==> config.mk <==
export PLATFORM = asap7
export DESIGN_NAME = uproc_ctrl
export DESIGN_NICKNAME = d
export VERILOG_FILES = /design/src/rtl/uproc_ctrl.sv
export SDC_FILE = /design/constraint.sdc
export NUM_CORES = 1
export LEC_CHECK = 0
export ABC_AREA = 1
export BUFFER_PORTS_ARGS = -buffer_cell BUFx4_ASAP7_75t_R
export CAP_MARGIN = 20
export CORE_MARGIN = 1
export CORE_UTILIZATION = 45
export CORNER = BC
export CTS_BUF_LIST = BUFx4_ASAP7_75t_R
export DETAILED_ROUTE_END_ITERATION = 7
export PLACE_DENSITY = 0.74
export SKIP_CTS_REPAIR_TIMING = 1
export SLEW_MARGIN = 40
export SYNTH_ARGS = -nofsm -noshare
export SYNTH_HDL_FRONTEND = slang
export SYNTH_SLANG_ARGS = --single-unit
==> constraint.sdc <==
# times in ps, capacitances in fF
create_clock -name clk -period 245 [get_ports clk]
set_input_delay 49 -clock clk [delete_from_list [all_inputs] [get_ports clk]]
set_output_delay 49 -clock clk [all_outputs]
set_load 2 [all_outputs]
==> src/rtl/uproc_ctrl.sv <==
// Three-cycle (FETCH/DECODE/EXEC) control sequencer for the ALU/accumulator/CY datapath.
// Fetches 16-bit instructions from program memory and emits datapath, register-file and PC control.
module uproc_ctrl #(
    parameter int unsigned PC_W    = 8,
    parameter int unsigned RADDR_W = 4
) (
    input  logic               clk,
    input  logic               nReset,
    input  logic               run,
    input  logic [15:0]        instr,
    input  logic               CY,
    input  logic               A_zero,
    output logic [PC_W-1:0]    pc_addr,
    output logic [2:0]         ALUCode,
    output logic               A_CE,
    output logic               CY_CE,
    output logic               R_sel,
    output logic [7:0]         imm,
    output logic [RADDR_W-1:0] reg_rd_addr,
    output logic               reg_we,
    output logic [RADDR_W-1:0] reg_wr_addr,
    output logic               halted,
    output logic               illegal
);

    localparam logic [2:0] ALU_ADD = 3'd0;
    localparam logic [2:0] ALU_SUB = 3'd1;
    localparam logic [2:0] ALU_LD  = 3'd6;

    localparam logic [3:0] OP_NOP = 4'h0;
    localparam logic [3:0] OP_ALU = 4'h1;
    localparam logic [3:0] OP_ST  = 4'h2;
    localparam logic [3:0] OP_JMP = 4'h3;
    localparam logic [3:0] OP_JC  = 4'h4;
    localparam logic [3:0] OP_JZ  = 4'h5;
    localparam logic [3:0] OP_HLT = 4'hF;

    typedef enum logic [1:0] {StFetch, StDecode, StExec, StHalt} state_e;

    state_e            r_state;
    logic [PC_W-1:0]   r_pc;
    logic [15:0]       r_ir;
    logic [2:0]        r_alu_code;
    logic              r_a_ce;
    logic              r_cy_ce;
    logic              r_reg_we;
    logic              r_halted;
    logic              r_illegal;

    logic [3:0]        w_op;
    logic              w_legal;
    logic              w_carry_op;
    logic              w_take_jump;

    assign w_op       = r_ir[15:12];
    assign w_legal    = (w_op <= OP_JZ) || (w_op == OP_HLT);
    assign w_carry_op = (r_ir[10:8] == ALU_ADD) || (r_ir[10:8] == ALU_SUB);
    assign w_take_jump = (w_op == OP_JMP) || ((w_op == OP_JC) && CY) ||
                         ((w_op == OP_JZ) && A_zero);

    always_ff @(posedge clk or negedge nReset) begin
        if (!nReset) begin
            r_state    <= StFetch;
            r_pc       <= '0;
            r_ir       <= 16'h0000;
            r_alu_code <= ALU_LD;
            r_a_ce     <= 1'b0;
            r_cy_ce    <= 1'b0;
            r_reg_we   <= 1'b0;
            r_halted   <= 1'b0;
            r_illegal  <= 1'b0;
        end else begin
            // Enables and illegal are single-cycle pulses; they only rise on DECODE->EXEC.
            r_a_ce    <= 1'b0;
            r_cy_ce   <= 1'b0;
            r_reg_we  <= 1'b0;
            r_illegal <= 1'b0;
            unique case (r_state)
                StFetch: begin
                    if (run) begin
                        r_ir       <= instr;
                        r_alu_code <= instr[10:8];
                        r_pc       <= r_pc + PC_W'(1);
                        r_state    <= StDecode;
                    end
                end
                StDecode: begin
                    r_a_ce    <= (w_op == OP_ALU);
                    r_cy_ce   <= (w_op == OP_ALU) && w_carry_op;
                    r_reg_we  <= (w_op == OP_ST);
                    r_illegal <= !w_legal;
                    r_state   <= StExec;
                end
                StExec: begin
                    if (w_take_jump) begin
                        r_pc <= PC_W'(r_ir[7:0]);
                    end
                    if (w_op == OP_HLT) begin
                        r_halted <= 1'b1;
                        r_state  <= StHalt;
                    end else begin
                        r_state  <= StFetch;
                    end
                end
                StHalt: begin
                    r_state <= StHalt;
                end
                default: begin
                    r_state <= StFetch;
                end
            endcase
        end
    end

    // Operand fields come straight from IR, which only changes in FETCH.
    assign pc_addr     = r_pc;
    assign ALUCode     = r_alu_code;
    assign R_sel       = r_ir[11];
    assign imm         = r_ir[7:0];
    assign reg_rd_addr = r_ir[RADDR_W-1:0];
    assign reg_wr_addr = r_ir[RADDR_W-1:0];
    assign A_CE        = r_a_ce;
    assign CY_CE       = r_cy_ce;
    assign reg_we      = r_reg_we;
    assign halted      = r_halted;
    assign illegal     = r_illegal;

endmodule

# == Word-level counts from Yosys, hierarchy flattened ==
# Index checks and enable logic that the tools add are counted.
# totals
elab_cells,47
out_inout_bits,33
in_bits,21
reg_bits,34
# classes
muxes,10
n_addsub,1
reduce_logical,14
order_cmp,1
n_eq_ne,12
# op_table
op,count
$mux 8,2
$pmux 8 s2,1
$add 8x1->8 const B,1
$eq 4x2->1 const B,2
$eq 4x3->1 const B,2
$pmux 2 s4,1
$eq 2x2->1 const B,2
$eq 4x1->1 const B,1
$eq 4x4->1 const B,1
$le 4x3->1 const B,1
$logic_or 1x1->1,4
$mux 1,4
$mux 2,2
$ne 2x2->1 const B,2
$reduce_and 2->1,2
$eq 3x1->1 const B,1
$logic_and 1x1->1,3
$logic_not 3->1,1
$reduce_and 3->1,1
$eq 2x1->1 const B,1
$logic_not 2->1,1
$reduce_bool 2->1,1
$logic_not 1->1,1

# == Depth between registers and ports, before layout ==
# Gate-level depths: netlist of the first run.
# depth
word_depth,6
depth_mapped,9
mapped_depth_nobuf,8

# == Least setup slack after synthesis of the first run ==
# OpenSTA, ideal clock, no wires.
# synth_path
path_kind,register to register
startpoint,register r_state[0]
endpoint,register r_pc[0] (netlist: pc_addr[0])
slack_ps,69.5
setup_ps,14.6
arrival_ps,160.9
required_time_ps,230.4
path_buffers,1
path_stages_with_launch,8
period_less_slack_ps,175.5
path_cell_list,DFFASRHQNx1 -> NAND2x1 -> NOR2x2 -> AOI21x1 -> NOR2x2 -> BUFx6f -> NOR2x1 -> AO21x2
# synth_via
elab_chain_len,3
elab_cells_between_ends,7
cone_classes,eq/ne: 3; mux: 1; reduce/logical: 3
# synth_lines
element,line,rtl
"start, declared",40,state_e r_state;
"start signal, assigned",63,r_state <= StFetch;
"start signal, assigned",84,r_state <= StDecode;
"start signal, assigned",92,r_state <= StExec;
$eq 2x2->1 / $logic_not 2->1 (equally long branches),78,unique case (r_state)
$ne 2x2->1 (no line) / $reduce_bool 2->1 (equally long branches),n/a,
$reduce_and 3->1 (no line),n/a,
"end signal, assigned",83,r_pc <= r_pc + PC_W'(1);
"end signal, assigned",96,r_pc <= PC_W'(r_ir[7:0]);
"end, declared",41,logic [PC_W-1:0] r_pc;
# Parallel ways exist; a longest one is shown, timed or not.
# A chain may end at the register's enable or synchronous reset.

# == Final worst setup path of the first run ==
# layout_path
startpoint,register r_ir[12]
endpoint,register r_pc[7] (netlist: pc_addr[7])
# layout_via
elab_chain_len,6
elab_cells_between_ends,9
cone_classes,eq/ne: 4; reduce/logical: 5
# layout_lines
element,line,rtl
"start, declared",42,logic [15:0] r_ir;
"start signal, assigned",81,r_ir <= instr;
$eq 4x3->1,58,assign w_take_jump = (w_op == OP_JMP) || ((w_op == OP_JC) && CY) ||
$logic_and 1x1->1,58,
$logic_or 1x1->1,58,
$logic_or 1x1->1 (*),58,
$ne 2x2->1 (no line) (*),n/a,
$reduce_and 3->1 (no line) (*),n/a,
# Every way passes the cells marked *; elsewhere a longest branch is shown, timed or not.

==> qor.yml, run 1 <==
detailed_routing:
  dr_wl_m4_um: 49
  vias: 1791
  wl_m3_um: 218
  drt_iter0_markers: 20
  wl_m2_um: 173
  wirelength_um: 461
  wl_per_cell_um: 1.40
  viasPerCell: 5.44
  drtPass1Iterations: 2
  drc_errors: 0
  ant_nets: 0
outcome:
  status: "complete, no violations"
cells_and_area:
  fin_util_pct: 58.9
  area_delta_synth_final_pct: 27.1
  final_layout_size_suffix_gt1_share_pct: 26.7
  nNetsFinal: 293
  fillCellCount: 337
  antenna_cells: 0
clock_network:
  cts_tree: "built"
  root_buffer: "BUFx4"
  clkSinkCount: 33
  cts-htree-levels: 2
  clkTransAtPathRegs_ps: 17
  cts_buffers: 5
  clock_latency_ps: 41
  clk_path_buf_depth: 2
timing:
  slew_headroom_pct: 78.3
  fin_crit_ps: 204
  slew_violations: 0
  setup_viol_count_final: 0
  fin_crit_sh_pct: 83.1
  final_hold_viol_count: 0
  timing.fmax_ghz: 4.91
  tns_ps: 0
  tightest_slew_ps: 69.4
  rsz0062_at_grt: "false"
  finClkSkew_ps: 2.58
synth:
  synth_seq_cells: 33
  synth_xor_area_share_pct: 0
  syn_area_per_cell_sq_um: 0.132
  ys_warn_count: 1
  ys_types: 23
  synth.cell_area_sq_um: 26.9
  synthCells: 204
  synth_compound_area_share_pct: 18.6
  synth_comb_area_leader: "simple AND/OR/NAND/NOR gates"
  synth_fa_ha_area_share_pct: 0
  ys_seq_area_share_pct: 46.6
  synth_simple_gate_area_share_pct: 20.5
placed_design:
  dpl.hpwl_um: 360
  io_buffers: 53
  gp_congestion: 0.496
global_routing:
  use_m4_pct: 3.37
  grtUsageTotal_pct: 6.27
  m3_usage_pct: 11.2
  grt_pass1_vias: 1638
  top_usage_layer: "M2"
  overflow: 0
  grt_pass1_wl_um: 759
  grt_start_max_net_pins: 34
  m2_usage_pct: 13.5
setup_path:
  criticalPathCategory: "flip-flop to flip-flop"
  cp.required_ps: 272
  endpoint_kind: "flip-flop"
  rr_worst_depth: 8
  path_common_cell: "NOR2x1"
  slowest_delay_ps: 63
  crit_chain: "INVx2 -> NAND3x1 -> NAND2x1 -> NOR2x1 -> NOR2x2 -> INVx1 -> AOI21x1 -> NOR2x1"
  crit_arrival_ps: 231
  crit_path_max_fanout: 13
  startpoint_type: "flip-flop"
  critPathSlowestCell: "DFFASRHQNx1"
power:
  powerDensity_nw_per_um2: 36300
  leakage_nw: 15.3
  p_total_mw: 1.24
  vdd_drop_max_mv: 6.69
die:
  die-height_um: 9.73
  initial_core_util_pct: 46.4
  dieArea_sq_um: 94.6
  core_area_sq_um: 58.0
  ioPinCount: 54
  row_count: 28
  die_w_um: 9.73
hold_path:
  hp-class: "primary input to asynchronous set/reset pin"
run:
  maxCapViolations: 0
==> sequential cells by signal, indices dropped and copies added (netlist names) <==
| name | flops |
|---|---|
| r_ir | 16 |
| pc_addr | 8 |
| ALUCode | 2 |
| r_state | 2 |
| A_CE | 1 |
| CY_CE | 1 |
| halted | 1 |
| illegal | 1 |
| reg_we | 1 |
==> logic make-up (layout without fill, tap and decap cells) <==
| group | after synthesis | count (layout) |
|---|---|---|
| flip-flops | 33 | 33 |
| AO/OA/AOI/OAI | 50 | 50 |
| buffers and inverters | 65 | 102 |
| AND/OR/NAND/NOR | 55 | 55 |
| other | 1 | 33 |
==> power by group <==
part	switching [mW]	leakage, nW	internal [mW]
Sequential	0.0980	3.73	0.324
Clock	0.0728	0.511	0.0540
Combinational	0.364	11.1	0.326
Total	0.535	15.3	0.705
==> cells in the final DEF, fill, tap and decap left out, types with 2 or more instances in the layout <==
| cell | Yosys | layout |
|---|---|---|
| AND2x2 | 4 | 4 |
| AND3x1 | 4 | 4 |
| AND5x1 | 2 | 2 |
| AO21x1 | 28 | 28 |
| AOI21x1 | 10 | 10 |
| BUFx3 | 1 | 2 |
| BUFx4 | 0 | 58 |
| DFFASRHQNx1 | 33 | 33 |
| INVx1 | 37 | 37 |
| INVx2 | 1 | 3 |
| NAND2x1 | 10 | 10 |
| NAND3x1 | 4 | 4 |
| NOR2x1 | 24 | 24 |
| NOR2x2 | 2 | 2 |
| NOR3x1 | 2 | 2 |
| OAI21x1 | 11 | 11 |
| TIEHIx1 | 1 | 33 |
==> worst max-delay path: cells and delay by family (launching register included) <==
| family | cells | cell delay (ps) |
|---|---|---|
| simple gates | 5 | 73 |
| compound gates | 1 | 11 |
| buf+inv | 2 | 37 |
| flops | 1 | 63 |
==> area by class of cell <==
cell class | count | area [sq um] | share of cell area [%]
Inverter | 39 | 1.75 | 5.12
Multi-Input combinational cell | 105 | 10.5 | 30.8
Timing Repair Buffer | 55 | 5.58 | 16.4
Tap cell | 56 | 1.63 | 4.78
Tie cell | 33 | 1.44 | 4.23
Clock buffer | 5 | 0.510 | 1.49
Clock inverter | 3 | 0.204 | 0.598
Sequential cell | 33 | 12.5 | 36.6
==> metrics by stage <==
step / cells / hold WS [ps] / worst slack [ps] / instance area, sq um
3_5_place_dp: 321 / 41.9 / 46.9 / 33.4
5_1_grt: 329 / 18.5 / 34.2 / 34.1
2_1_floorplan: 236 / 23.2 / 69.5 / 28.3
3_3_place_gp: 321 / 41.4 / 48.5 / 33.4
4_1_cts: 329 / 19.0 / 44.4 / 34.1
6_report: 329 / 19.2 / 41.5 / 34.1
==> synth_stat cells <==
| master | instances | area share (%) |
|---|---|---|
| NAND2x1 | 10 | 3.3 |
| INVx2 | 1 | 0.22 |
| OAI21x1 | 11 | 4.8 |
| NOR2x2 | 2 | 1.1 |
| AOI21x1 | 10 | 4.3 |
| AO21x2 | 1 | 0.38 |
| TIEHIx1 | 1 | 0.16 |
| BUFx6f | 2 | 1.1 |
| INVx1 | 37 | 6.0 |
| NOR3x1 | 2 | 1.2 |
| AND2x2 | 4 | 1.3 |
| NAND2x2 | 1 | 0.54 |
| NAND3x1 | 4 | 2.4 |
| AND4x1 | 1 | 0.38 |
| AND5x1 | 2 | 0.87 |
| NOR2x1 | 24 | 7.8 |
| BUFx3 | 1 | 0.33 |
| DFFASRHQNx1 | 33 | 47 |
| AND3x1 | 4 | 1.3 |
| INVx3 | 1 | 0.27 |
| BUFx2 | 23 | 6.2 |
| AO21x1 | 28 | 9.1 |
| OR4x1 | 1 | 0.38 |
==> path summary, 6_finish.rpt <==
check                              start  slack (ps)          to
worst max register to register  r_ir[12]          41  pc_addr[7]
min in group clk                instr[8]          24     r_ir[8]
max in group asynchronous         nReset         194  ALUCode[1]
worst min register to register   r_ir[9]          42       CY_CE
worst min-delay path              nReset          19     r_ir[9]
worst max-delay path            r_ir[12]          41  pc_addr[7]
==> per-layer routing <==
layer / share of wire, % / vias up
M7: 0 / -
M6: 0 / 0
M5: 4.3 / 0
M4: 11 / 29
M3: 47 / 96
M2: 38 / 948
M1: - / 718
No activity file was read; power rests on OpenSTA's default activity.
==> inputs of run 2 (changes only) <==
--- a/config.mk
+++ b/config.mk
@@ -13,7 +13,7 @@
 export CORNER = BC
 export CTS_BUF_LIST = BUFx4_ASAP7_75t_R
 export DETAILED_ROUTE_END_ITERATION = 7
-export PLACE_DENSITY = 0.74
+export PLACE_DENSITY = 0.77
 export SKIP_CTS_REPAIR_TIMING = 1
 export SLEW_MARGIN = 40
 export SYNTH_ARGS = -nofsm -noshare
==> constraint.sdc (replaced) <==
# times in ps, capacitances in fF
create_clock -name clk -period 180 [get_ports clk]
set_input_delay 36 -clock clk [delete_from_list [all_inputs] [get_ports clk]]
set_output_delay 36 -clock clk [all_outputs]
set_load 2 [all_outputs]
==> qor.yml, run 2 (synthesis results as in run 1) <==
cells_and_area:
  top_register: "r_ir"
  finalNonFillerCells: 344  # +4.6%
  nNetsFinal: 308  # +5.1%
  area_delta_synth_final_pct: 33.1
  fin_util_pct: 61.7  # +2.8 points
  largest_reg_flops: 16  # unchanged
  final_common_cell: "BUFx4"
  final_layout_size_suffix_gt1_share_pct: 30.9  # +4.2 points
  final_cell_mix: "BUFx4 (58), INVx1 (36), DFFASRHQNx1 (33), TIEHIx1 (33), AO21x1 (28)"
  antenna_cells: 0  # unchanged
detailed_routing:
  vias: 1856  # +3.6%
  drtPass1Iterations: 3  # +1
  ant_nets: 0  # unchanged
  wirelength_um: 473  # +2.6%
  drc_errors: 0  # unchanged
  wl_per_cell_um: 1.38  # -1.9%
  drt_iter0_markers: 37  # +85%
  viasPerCell: 5.40  # -0.89%
setup_path:
  endpoint_kind: "flip-flop"
  cp.required_ps: 209  # -64 ps
  crit_arrival_ps: 203  # -28 ps
  startpoint_type: "flip-flop"
  crit_path_max_fanout: 5  # -8
  criticalPathCategory: "flip-flop to flip-flop"
timing:
  final_hold_viol_count: 0  # unchanged
  finClkSkew_ps: 2.74  # +0.162 ps
  fin_ws_ps: 5.24  # -36.2 ps
  whs_ps: 5.64  # -13.6 ps
  slew_violations: 0  # unchanged
  tightest_slew_ps: 58.1  # -11.2 ps
  slew_headroom_pct: 81.8  # +3.5 points
  setup_viol_count_final: 0  # unchanged
  fin_crit_sh_pct: 97.1  # +14 points
  timing.fmax_ghz: 5.72  # +16%
  fin_crit_ps: 175  # -28.8 ps
  rsz0062_at_grt: "false"
global_routing:
  grt_pass1_wl_um: 805  # +6.1%
  overflow: 0  # unchanged
  grtUsageTotal_pct: 6.49  # +0.23 points
  grt_pass1_vias: 1819  # +11%
  grt_start_max_net_pins: 34  # unchanged
power:
  pwr-share-comb_pct: 59.8  # +4.1 points
  power_frac_clock_pct: 9.5  # -0.7 points
  vdd_drop_max_mv: 9.68  # +45%
  switching_share_pct: 41.7  # -1.5 points
  powerDensity_nw_per_um2: 50500  # +39%
  p_int_mw: 1.05  # +49%
  seq_power_share_pct: 30.8  # -3.3 points
  leakage_nw: 17.0  # +11%
  p_sw_mw: 0.753  # +41%
clock_network:
  root_buffer: "BUFx4"
  cts_buffers: 5  # unchanged
  clk_path_buf_depth: 2  # unchanged
  cts_tree: "built"
  clkTransAtPathRegs_ps: 17  # about the same
  clkSinkCount: 33  # unchanged
  cts-htree-levels: 2  # unchanged
  clock_latency_ps: 41  # about the same
hold_path:
  hp-class: "primary input to asynchronous set/reset pin"
die:
  dieArea_sq_um: 94.6  # unchanged
  initial_core_util_pct: 46.4  # unchanged
  row_count: 28  # unchanged
  core_area_sq_um: 58.0  # unchanged
  die-height_um: 9.73  # unchanged
  ioPinCount: 54  # unchanged
  die_w_um: 9.73  # unchanged
placed_design:
  dpl.hpwl_um: 376  # +4.5%
  placed_cells: 329  # +2.5%
  gp_congestion: 0.495  # -0.26%
  pre_cts_slack_ps: 4.78  # -42.1 ps
  io_buffers: 53  # unchanged
outcome:
  status: "complete, no violations"
run:
  maxCapViolations: 0  # unchanged
[run 2: changes by cell type in the layout (fill, tap and decap cells not counted), sizes merged]
cell | before | now
BUF | 60 | 75
[run 2: final cells by class]
| class | instances | area [sq um] |
|---|---|---|
| fill | 307 | 22.2 |
| multi-input combinational | 105 | 10.5 |
| clock buffer | 5 | 0.510 |
| tap | 56 | 1.63 |
| timing repair buffer | 70 | 7.19 |
| tie | 33 | 1.44 |
| sequential | 33 | 12.5 |
| clock inverter | 3 | 0.204 |
| inverter | 39 | 1.76 |
[run 2: path summary, 6_finish.rpt]
kind | cells after the start | slack [ps] | end | from
max reg2reg | 7 | 5 | pc_addr[0] | r_state[1]
max in group asynchronous | 1 | 144 | ALUCode[2] | nReset
min | 1 | 6 | pc_addr[2] | nReset
min in group clk | 2 | 12 | r_ir[3] | instr[3]
min reg2reg | 1 | 42 | CY_CE | r_ir[9]
max | 7 | 5 | pc_addr[0] | r_state[1]
[run 2: through the flow]
stage / area [sq um] / TNS [ps] / power (mW)
2_1_floorplan: 28.3 / 0 / 1.34
3_3_place_gp: 34.3 / 0 / 1.58
3_5_place_dp: 34.3 / 0 / 1.59
4_1_cts: 35.0 / -5.99 / 1.76
5_1_grt: 35.8 / 0 / 1.88
6_report: 35.8 / 0 / 1.81
[run 2: critical path, stage by stage (launching register included)]
cell	delay, ps
DFFASRHQNx1	51
NAND2x1	22
NOR2x2	12
AOI21x1	18
NOR2x2	18
BUFx6f	18
NOR2x1	8
AO21x2	13
[run 2: power groups by stage]
stage	logic (mW)	registers (mW)	clock network [mW]
global route	1.13	0.565	0.182
detailed placement	1.02	0.569	0
CTS	1.03	0.562	0.174
global placement	1.01	0.566	0
floorplan	0.798	0.537	0
finish	1.08	0.556	0.171
[run 2: layer usage]
metal	global-route usage [%]	vias up	wire, um
M1	-	748	-
M6	0	0	0
M2	13.4	984	171
M4	2.57	26	40
M5	2.95	0	25
M7	0	-	0
M3	12.9	98	236
==> inputs of run 3 (changes only) <==
==> constraint.sdc (replaced) <==
# times in ps, capacitances in fF
create_clock -name clk -period 180 [get_ports clk]
set_input_delay 36 -clock clk [delete_from_list [all_inputs] [get_ports clk]]
set_output_delay 36 -clock clk [all_outputs]
set_load 10 [all_outputs]
==> qor.yml, run 3 (synthesis results as in run 1) <==
outcome:
  status: "complete, no violations"
detailed_routing:
  dr_wl_m4_um: 42  # +5.0%
  wirelength_um: 468  # -1.1%
  drtPass1Iterations: 4  # +1
  vias: 1860  # +0.22%
  drc_errors: 0  # unchanged
  drt_iter0_markers: 17  # -54%
  wl_m3_um: 232  # -1.7%
  wl_m2_um: 167  # -2.3%
  wl_per_cell_um: 1.38  # +0.11%
  viasPerCell: 5.47  # +1.4%
  ant_nets: 0  # unchanged
cells_and_area:
  final_common_cell: "BUFx4"
  top_register: "r_ir"
  final_cell_mix: "BUFx4 (58), INVx1 (36), DFFASRHQNx1 (33), TIEHIx1 (33), AO21x1 (28)"
  area_delta_synth_final_pct: 31.6
  final_layout_size_suffix_gt1_share_pct: 29.9  # -0.97 points
  nNetsFinal: 304  # -1.3%
  largest_reg_flops: 16  # unchanged
  antenna_cells: 0  # unchanged
setup_path:
  criticalPathCategory: "flip-flop to primary output"
  startpoint_type: "flip-flop"
  cp.required_ps: 144  # -65 ps
  crit_arrival_ps: 140  # -64 ps
  endpoint_kind: "primary output"
  crit_path_max_fanout: 4  # -1
hold_path:
  hp-class: "primary input to asynchronous set/reset pin"
placed_design:
  dpl.hpwl_um: 378  # +0.45%
  gp_congestion: 0.494  # -0.18%
  pre_cts_slack_ps: 5.66  # +0.882 ps
  io_buffers: 53  # unchanged
die:
  row_count: 28  # unchanged
  ioPinCount: 54  # unchanged
  die-height_um: 9.73  # unchanged
  dieArea_sq_um: 94.6  # unchanged
  initial_core_util_pct: 46.4  # unchanged
  core_area_sq_um: 58.0  # unchanged
  die_w_um: 9.73  # unchanged
clock_network:
  clock_latency_ps: 41  # about the same
  cts-htree-levels: 2  # unchanged
  clkSinkCount: 33  # unchanged
  cts_tree: "built"
  cts_buffers: 5  # unchanged
  root_buffer: "BUFx4"
  clk_path_buf_depth: 2  # unchanged
  clkTransAtPathRegs_ps: 16  # about the same
run:
  maxCapViolations: 0  # unchanged
global_routing:
  grt_pass1_wl_um: 792  # -1.6%
  grt_pass1_vias: 1824  # +0.27%
  overflow: 0  # unchanged
  grtUsageTotal_pct: 6.48  # -0.012 points
  grt_start_max_net_pins: 34  # unchanged
timing:
  timing.fmax_ghz: 5.69  # -0.56%
  fin_crit_ps: 176  # +0.985 ps
  fin_crit_sh_pct: 97.6  # +0.55 points
  slew_headroom_pct: 80.9  # -0.98 points
  rsz0062_at_grt: "true"
  tightest_slew_ps: 61.3  # +3.12 ps
  finClkSkew_ps: 2.46  # -0.285 ps
  setup_viol_count_final: 0  # unchanged
  whs_ps: 4.39  # -1.25 ps
  final_hold_viol_count: 0  # unchanged
  fin_ws_ps: 4.25  # -0.985 ps
  slew_violations: 0  # unchanged
power:
  vdd_drop_max_mv: 10.8  # +12%
  leakage_nw: 16.5  # -2.9%
  powerDensity_nw_per_um2: 60800  # +20%
## run 3: cell count changes in the layout (fill, tap and decap cells not counted)
cell    delta
BUFx6f     -1
BUFx3      -3
## run 3: path summary, 6_finish.rpt
kind                            start         end  slack (ps)  cells after the start
setup reg to reg           r_state[0]  pc_addr[7]           5                      8
hold reg to reg               r_ir[9]       CY_CE          42                      1
setup / recovery           pc_addr[6]  pc_addr[6]           4                      2
min in group clk             instr[7]     r_ir[7]          12                      2
max in group asynchronous      nReset  ALUCode[1]         141                      1
hold / removal                 nReset  pc_addr[2]           4                      1
## run 3: per-stage QoR
| stage | cells | setup TNS (ps) | area, sq um | util (%) | power, mW |
|---|---|---|---|---|---|
| after floorplan | 236 | 0 | 28.3 | - | 1.71 |
| after global placement | 330 | 0 | 34.4 | 59.3 | 1.96 |
| after detailed placement | 330 | 0 | 34.4 | 59.3 | 1.97 |
| after CTS | 338 | -1.23 | 35.1 | 60.6 | 2.14 |
| after global routing | 340 | -0.235 | 35.4 | 61.0 | 2.22 |
| final | 340 | 0 | 35.4 | 61.0 | 2.15 |
## run 3: area by class of cell
| cell class | instances | area (sq um) |
|---|---|---|
| multi-input combinational | 105 | 10.5 |
| inverter | 39 | 1.76 |
| timing repair buffer | 66 | 6.78 |
| sequential | 33 | 12.5 |
| tie | 33 | 1.44 |
| clock inverter | 3 | 0.204 |
| fill | 320 | 22.6 |
| clock buffer | 5 | 0.510 |
| tap | 56 | 1.63 |
## run 3: metal layers
metal  vias to the layer above  global-route usage (%)  part of all wire (%)
M2                        1008                    12.8                    36
M6                           0                       0                     0
M4                          26                    2.95                   9.0
M7                           -                       0                     0
M3                          86                    12.9                    50
M1                         740                       -                     -
M5                           0                    3.08                   5.6
## run 3: where the power goes
part	leakage [nW]	switching (mW)	total, mW	internal (mW)
clock	0.511	0.0980	0.172	0.0740
combinational	12.3	0.901	1.42	0.520
sequential	3.73	0.115	0.556	0.441
total	16.5	1.11	2.15	1.04
## run 3: worst max-delay path, cell delays in order, from the launching register on
cell and delay (ps):
DFFASRHQNx1 56, INVx2 15, BUFx4 28
